`src/rtl/hazard_forward_unit.sv`:
```
// Hazard and forwarding control for the SPARC 5-stage pipeline.
// Picks operand sources, stalls on load-use, annuls delay slots, counts events.
module hazard_forward_unit #(
    parameter int CNT_W = 16
) (
    input  logic             clk,
    input  logic             reset,
    input  logic             cnt_clr,
    input  logic [4:0]       ID_rs1,
    input  logic [4:0]       ID_rs2,
    input  logic [4:0]       ID_rd,
    input  logic             ID_uses_rs1,
    input  logic             ID_uses_rs2,
    input  logic             ID_uses_rd,
    input  logic             ID_branch,
    input  logic             ID_branch_taken,
    input  logic             ID_branch_always,
    input  logic             ID_annul,
    input  logic [4:0]       EX_RD_instr,
    input  logic             EX_RF_enable,
    input  logic             EX_is_load,
    input  logic [4:0]       MEM_RD_instr,
    input  logic             MEM_RF_enable,
    input  logic [4:0]       WB_RD_instr,
    input  logic             WB_RF_enable,
    output logic             PC_LE,
    output logic             nPC_LE,
    output logic             IF_ID_LE,
    output logic             IF_ID_clr,
    output logic             ID_EX_clr,
    output logic [1:0]       fwd_sel_rs1,
    output logic [1:0]       fwd_sel_rs2,
    output logic [1:0]       fwd_sel_rd,
    output logic [CNT_W-1:0] stall_count,
    output logic [CNT_W-1:0] annul_count
);

    typedef enum logic {RUN, STALL} state_t;

    state_t state;
    logic   lu;
    logic   an;
    logic   stall;
    logic   annul_ev;

    // Youngest writer wins; %g0 never forwards.
    function automatic logic [1:0] pick_src(
        input logic [4:0] f,
        input logic [4:0] ex_rd,
        input logic       ex_en,
        input logic [4:0] mem_rd,
        input logic       mem_en,
        input logic [4:0] wb_rd,
        input logic       wb_en
    );
        logic [1:0] sel;
        sel = 2'b00;
        if (f != 5'd0) begin
            if (ex_en && ex_rd == f)
                sel = 2'b01;
            else if (mem_en && mem_rd == f)
                sel = 2'b10;
            else if (wb_en && wb_rd == f)
                sel = 2'b11;
        end
        return sel;
    endfunction

    // Hazard predicates from the current stage contents.
    always_comb begin
        lu = EX_is_load && EX_RF_enable && (EX_RD_instr != 5'd0) &&
             ((ID_uses_rs1 && EX_RD_instr == ID_rs1) ||
              (ID_uses_rs2 && EX_RD_instr == ID_rs2) ||
              (ID_uses_rd  && EX_RD_instr == ID_rd));
        an = ID_branch && ID_annul &&
             (!ID_branch_taken || ID_branch_always);
        stall    = (state == RUN) && lu && !reset;
        annul_ev = an && !stall && !reset;
    end

    // Pipeline register controls and forward selects; reset forces a flush.
    always_comb begin
        PC_LE       = 1'b0;
        nPC_LE      = 1'b0;
        IF_ID_LE    = 1'b0;
        IF_ID_clr   = 1'b1;
        ID_EX_clr   = 1'b1;
        fwd_sel_rs1 = 2'b00;
        fwd_sel_rs2 = 2'b00;
        fwd_sel_rd  = 2'b00;
        if (!reset) begin
            PC_LE       = !stall;
            nPC_LE      = !stall;
            IF_ID_LE    = !stall;
            IF_ID_clr   = annul_ev;
            ID_EX_clr   = stall;
            fwd_sel_rs1 = pick_src(ID_rs1, EX_RD_instr, EX_RF_enable,
                                   MEM_RD_instr, MEM_RF_enable,
                                   WB_RD_instr, WB_RF_enable);
            fwd_sel_rs2 = pick_src(ID_rs2, EX_RD_instr, EX_RF_enable,
                                   MEM_RD_instr, MEM_RF_enable,
                                   WB_RD_instr, WB_RF_enable);
            fwd_sel_rd  = pick_src(ID_rd, EX_RD_instr, EX_RF_enable,
                                   MEM_RD_instr, MEM_RF_enable,
                                   WB_RD_instr, WB_RF_enable);
        end
    end

    // Stall FSM: one bubble per load, then back to RUN.
    always_ff @(posedge clk) begin
        if (reset)
            state <= RUN;
        else
            state <= stall ? STALL : RUN;
    end

    // Saturating debug counters; clear beats increment.
    always_ff @(posedge clk) begin
        if (reset || cnt_clr) begin
            stall_count <= '0;
            annul_count <= '0;
        end else begin
            if (stall && stall_count != '1)
                stall_count <= stall_count + 1'b1;
            if (annul_ev && annul_count != '1)
                annul_count <= annul_count + 1'b1;
        end
    end

endmodule

```
`config.mk`:
```
export PLATFORM = ihp-sg13g2
export DESIGN_NAME = hazard_forward_unit
export DESIGN_NICKNAME = d
export VERILOG_FILES = /design/src/rtl/hazard_forward_unit.sv
export SDC_FILE = /design/constraint.sdc
export NUM_CORES = 1
export LEC_CHECK = 0
export BUFFER_PORTS_ARGS = -buffer_cell sg13g2_buf_2
export CAP_MARGIN = 20
export CORE_MARGIN = 25
export CORE_UTILIZATION = 31
export DETAILED_ROUTE_END_ITERATION = 10
export PLACE_DENSITY = 0.55
export SLEW_MARGIN = 20
export SYNTH_ARGS = -nofsm -noshare
export SYNTH_HDL_FRONTEND = slang
export SYNTH_SLANG_ARGS = --single-unit
```
`constraint.sdc`:
```
create_clock -name clk -period 3.7 [get_ports clk]
set_clock_uncertainty 0.2 [all_clocks]
set_input_delay 0.185 -clock clk [delete_from_list [all_inputs] [get_ports clk]]
set_output_delay 0.185 -clock clk [all_outputs]
set_load 0.01 [all_outputs]
```
==> results of run 1 <==
==> worst max-delay path, delay by kind of cell (launching register included) <==
kind,cells,cell delay (ns)
flops,1,0.22
buf+inv,1,0.19
simple gates,5,0.99
mux,1,0.16
==> per-stage QoR <==
| stage | worst slack (ns) | cells | instance area [sq um] | total power [uW] | hold slack [ns] |
|---|---|---|---|---|---|
| after floorplan | 2.20 | 338 | 4850 | 530 | 0.107 |
| after global placement | 1.73 | 420 | 5510 | 568 | 0.112 |
| after detailed placement | 1.71 | 420 | 5510 | 568 | 0.115 |
| after CTS | 1.82 | 436 | 5680 | 760 | 0.0400 |
| after global routing | 1.66 | 436 | 5680 | 786 | 0.0570 |
| final | 1.83 | 436 | 5680 | 755 | 0.0486 |
==> final timing paths <==
check,from,to,cells past startpoint
worst max-delay path,annul_count[2],annul_count[4],7
worst min-delay path,cnt_clr,annul_count[2],4
worst max register to register,annul_count[2],annul_count[4],7
worst min register to register,stall_count[8],stall_count[8],2
==> where the power goes <==
group          total (uW)  internal (uW)  switching [uW]
Combinational        81.8           36.6            45.1
Clock                 192           94.8            96.6
Sequential            482            482           0.216
Total                 755            613             142
==> sequential cells by signal, indices dropped and copies added (netlist names) <==
signal       cells
annul_count     16
stall_count     16
state            1
==> layout make-up <==
type | instances | area, sq um | area share
Sequential cell | 33 | 1620 | 0.284
Clock buffer | 9 | 131 | 0.0230
Multi-Input combinational cell | 238 | 2690 | 0.473
Clock inverter | 7 | 38.1 | 0.00670
Timing Repair Buffer | 99 | 875 | 0.154
Tie cell | 33 | 240 | 0.0421
Inverter | 17 | 98.0 | 0.0172
==> layer usage <==
layer   up-vias  routed length (um)  track usage
Metal2     1122                6110        0.128
Metal4        0                  55            0
Metal5        -                   0            0
Metal3       15                5470       0.0903
Metal1     1335                   -            -
==> cells by family after synthesis <==
group                     count (synthesis)  synth area share
DFF                                      33             0.350
other                                     1           0.00157
AOI/OAI and AO/OA                        62             0.139
buffers and inverters                    34            0.0668
xor gates and xnor gates                 46             0.145
and+or+nand+nor                         125             0.279
muxes                                     5            0.0196
==> cell usage in the layout (no fill, tap or decap), drive strengths merged <==
cell,synthesis,routed
or3,11,11
or2,1,1
or4,4,4
nand3b,2,2
mux2,5,5
a21oi,26,26
and2,17,17
inv,17,24
tiehi,1,33
dfrbpq,33,33
o21ai,18,18
nor3,5,5
nand2b,5,5
a21o,9,9
nor2b,2,2
nand4,12,12
and4,8,8
nor2,14,14
a221oi,5,5
a22oi,4,4
buf,17,108
nand3,21,21
nand2,7,7
nor4,8,8
xor2,35,35
and3,8,8
xnor2,11,11
==> metrics.md, run 1 <==
| Metric | Value |
|---|---|
| Crit. End Element | register |
| Final setup fails | 0 |
| CTS resizes | 0 |
| Top_reg_cell synth | dfrbpq_1 |
| Initial core utilization | 0.324 |
| Critical path, cell by cell | and4_1 -> and4_1 -> nand3_1 -> buf_1 -> and2_1 -> nand3_1 -> mux2_1 |
| Root Driver | buf_4 |
| GRT Overall Usage | 0.0536 |
| CTS max path bufs | 2 |
| Final period utilization | 0.505 |
| Port-buffer cells | 86 |
| Vias | 2472 |
| Crit-path slowest cell | nand3_1 |
| Number of global-route vias before repair | 2598 |
| Fillers | 940 |
| Grt total ovfl | 0 |
| Post-CTS Setup Repair Bufs | 0 |
| 1st-iter DRT viols | 146 |
| Synth area leaders | dfrbpq_1 35%, xor2_1 11%, a21oi_1 4.7% |
| Final Slew Violations | 0 |
| Final Hold Viols | 0 |
| Crit-path max FO | 8 |
| Peak VDD IR | 1050 uV |
| Most common cell in the netlist | xor2_1 |
| Clock Latency Late Sink | 0.23 ns |
| Leakage | 0.551 uW |
| RD Place Congestion | 0.519 |
| Status | finished, final reports clean |
| Synthesized area | 0.00462 sq mm |
| Fin Setup TNS | 0 ns |
| Hold Path Class | input port to register |
| WL final | 11600 um |
| Fmax | 0.535 GHz |
| Synth Instances | 306 |
| Sink Count | 33 |
| DP Wirelength | 9430 um |
| Register area share after synthesis | 0.350 |
| Pwr dens | 133 mW/mm^2 |
| Routed Antenna Nets | 0 |
| Die height | 172 um |
| Slew @ Worst Pin | 0.520 ns |
| Tap Cells | 0 |
| Die area | 0.0296 sq mm |
| H-tree levels | 3 |
| Synth area leader | dfrbpq_1 |
| Layout Utilization | 0.399 |
| Syn. warnings | 1 |
| Unique masters post-synth | 36 |
| Mean Syn Cell Area | 15.1 sq um |
| Worst Setup Path Type | register to register |
| Max-fanout violation count | 0 |
| RSZ-0062 raised after global routing | false |
| CTS Hold Bufs | 0 |
| Synth cell count leaders | 35 x xor2_1, 33 x dfrbpq_1, 24 x a21oi_1 |
| Largest net degree at the start of global routing | 9 |
| # nets final | 475 |
| Antenna cells | 0 |
| Pre-Repair DR Iteration Count | 4 |
| Synth top area share | 0.350 |
| Core area | 0.0142 sq mm |
| CTS tree | built |
| Io pins | 87 |
| TritonCTS Buffers | 9 |
| Drc violations | 0 |
| WL/cell | 26.7 um |
| Die Width | 172 um |
| Crit-path max cell delay | 0.29 ns |
| Rel. slew slack | 0.793 |
| Initial antenna violation count | 0 |
| WP data arrival | 1.78 ns |
| Fin crit period | 1.87 ns |
| Area delta synth->final | 23.1% |
| FF+latch count, synth | 33 |
| Type of origin of the critical path | register |
| Reg2reg setup slack | 1.83 ns |
| Data required time at the worst endpoint | 3.61 ns |
| Max-cap violations | 0 |
| Core Rows | 31 |
| Via-to-Cell Ratio | 5.67 |
| Worst-path clk slew | 0.04 ns |
| Share of post-route cells with drive strength above 1 | 0.232 |
| First-pass GRT wire length | 17500 um |
(Power assumes the default switching activity.)
==> run 2: changes to the inputs <==
Settings changed: PLACE_DENSITY 0.55 to 0.57.
Clock period 3.7 ns to 1.7 ns, I/O delays scaled along.
==> metrics.md, run 2 (synthesized netlist as in run 1, its figures left out) <==
| Metric | Value |
|---|---|
| Status | finished, final reports clean |
| Pwr dens | 280 mW/mm^2 (+110%) |
| Tap Cells | 0 (unchanged) |
| Core area | 0.0142 sq mm (unchanged) |
| CTS resizes | 0 (unchanged) |
| Die Width | 172 um (unchanged) |
| CP startpoint | stall_count[11] |
| Initial antenna violation count | 0 (unchanged) |
| Slew @ Worst Pin | 0.219 ns (-0.302 ns) |
| CTS Hold Bufs | 2 (+2) |
| WL/cell | 25.1 um (-5.8%) |
| Hold path start | reset |
| CTS tree | built |
| Critical path, cell by cell | and4_1 -> nand2_1 -> nor3_2 -> a221oi_1 -> buf_2 -> buf_2 -> a21o_1 -> a21oi_1 |
| Die height | 172 um (unchanged) |
| TritonCTS Buffers | 9 (unchanged) |
| Top Registers | annul_count: 16 flops, stall_count: 16 flops, state: 1 flops |
| Fmax | 0.628 GHz (+17%) |
| First-pass GRT wire length | 17800 um (+1.4%) |
| Crit-path slowest cell | and4_1 |
| Worst Slack Setup Final | 0.108 ns (-1.72 ns) |
| Number of global-route vias before repair | 2623 (+0.96%) |
| Type of origin of the critical path | register |
| Port-buffer cells | 86 (unchanged) |
| Top Usage Layer GRT | Metal2 |
| Vias | 2524 (+2.1%) |
| Reg area | 0.00162 sq mm (unchanged) |
| Initial core utilization | 0.324 (unchanged) |
| Worst-path clk slew | 0.04 ns (about the same) |
| Leakage | 0.539 uW (-2.2%) |
| RSZ-0062 raised after global routing | false |
| Drc violations | 0 (unchanged) |
| Routed Antenna Nets | 0 (unchanged) |
| Antenna cells | 0 (unchanged) |
| Hold Path Class | input port to register |
| Fillers | 936 (-0.43%) |
| Final Slew Violations | 0 (unchanged) |
| Final Hold Viols | 0 (unchanged) |
| H-tree levels | 3 (unchanged) |
| Global routing usage on Metal4 | 0 (unchanged) |
| Rel. slew slack | 0.913 (+0.120) |
| Max-fanout violation count | 0 (unchanged) |
| Metal2 Track Usage GR | 0.131 (+0.00276) |
| Io pins | 87 (unchanged) |
| Data required time at the worst endpoint | 1.60 ns (-2.01 ns) |
| CTS max path bufs | 2 (unchanged) |
| Crit-path max cell delay | 0.24 ns (-0.05 ns) |
| Fin Setup TNS | 0 ns (unchanged) |
| Critical path's most frequent cell | buf_2 |
| Grt total ovfl | 0 (unchanged) |
| Final setup fails | 0 (unchanged) |
| Area delta synth->final | 26.7% |
| Crit-path max FO | 8 (unchanged) |
| Metal3 Use GR | 0.0902 (-0.000119) |
| Final period utilization | 0.936 (+0.431) |
| Root Driver | buf_4 |
| GRT Overall Usage | 0.0542 (+0.000573) |
| Largest net degree at the start of global routing | 9 (unchanged) |
| Layout Utilization | 0.411 (+0.0119) |
| Core Rows | 31 (unchanged) |
| WP data arrival | 1.49 ns (-0.29 ns) |
| Dpl ws | 0.0644 ns (-1.64 ns) |
| RD Place Congestion | 0.504 (-2.8%) |
| 1st-iter DRT viols | 102 (-30%) |
| Max-cap violations | 0 (unchanged) |
| Most common cell after layout, fill and taps aside | buf_2 |
| Crit. End Element | register |
| Fin crit period | 1.59 ns (-0.278 ns) |
| Worst Setup Path Type | register to register |
| FF-to-FF Start | stall_count[11] |
| # nets final | 494 (+4.0%) |
| Sink Count | 33 (unchanged) |
| Leading cell types in the layout, fill and taps excluded | 89 x buf_2, 35 x xor2_1, 33 x dfrbpq_1, 33 x tiehi, 26 x buf_1 |
| Clock Latency Late Sink | 0.23 ns (about the same) |
| Multi-input gate area | 0.00269 sq mm (unchanged) |
| Die area | 0.0296 sq mm (unchanged) |
| Via-to-Cell Ratio | 5.55 (-2.2%) |
| WL final | 11400 um (-1.7%) |
| DP Wirelength | 9710 um (+3.0%) |
| Pre-Repair DR Iteration Count | 4 (unchanged) |
| Post-CTS Setup Repair Bufs | 0 (unchanged) |
| Share of post-route cells with drive strength above 1 | 0.231 (-0.000882) |
| Peak VDD IR | 9190 uV (+780%) |
## run 2: cell types whose count changed in the layout (fill, tap and decap cells not counted)
cell / change
dlygate4sd3_1: +2
buf_2: +3
buf_1: +13
buf_4: +1
## run 2: final timing paths
kind | endpoint | slack (ns) | cells after the start
max | stall_count[1] | 0.11 | 8
min | annul_count[4] | 0.07 | 4
max reg2reg | stall_count[1] | 0.11 | 8
min reg2reg | stall_count[14] | 0.12 | 2
## run 2: final cells by class
type / count / area share
multi-input cells: 238 / 0.459
flip-flops and latches: 33 / 0.276
repair buffers: 118 / 0.178
tie cells: 33 / 0.0409
clock buffers: 9 / 0.0223
inverters: 17 / 0.0167
clock inverters: 7 / 0.00651
## run 2: critical path: cells and delay by family (launching register included)
| kind | cells | cell delay [ns] |
|---|---|---|
| AND/OR/NAND/NOR | 3 | 0.48 |
| flip-flops | 1 | 0.22 |
| AO/OA/AOI/OAI | 3 | 0.29 |
| buffers and inverters | 2 | 0.27 |
## run 2: power by group
group          total [uW]  internal, uW  switching [uW]
sequential           1050          1050           0.164
clock                 408           206             202
combinational         181          83.6            97.3
## run 2: routing by layer
layer	part of all wire	routed length [um]
Metal5	0.00044	5
Metal2	0.52	5980
Metal3	0.47	5360
Metal4	0.0079	90
## run 2: per-stage QoR
stage	total power, uW	cells	area, sq um	hold slack, ns
after global placement	1230	437	5650	0.106
after detailed placement	1240	437	5650	0.116
after floorplan	1150	338	4850	0.0379
after CTS	1650	455	5850	0.0624
after global routing	1710	455	5850	0.0770
final	1640	455	5850	0.0661
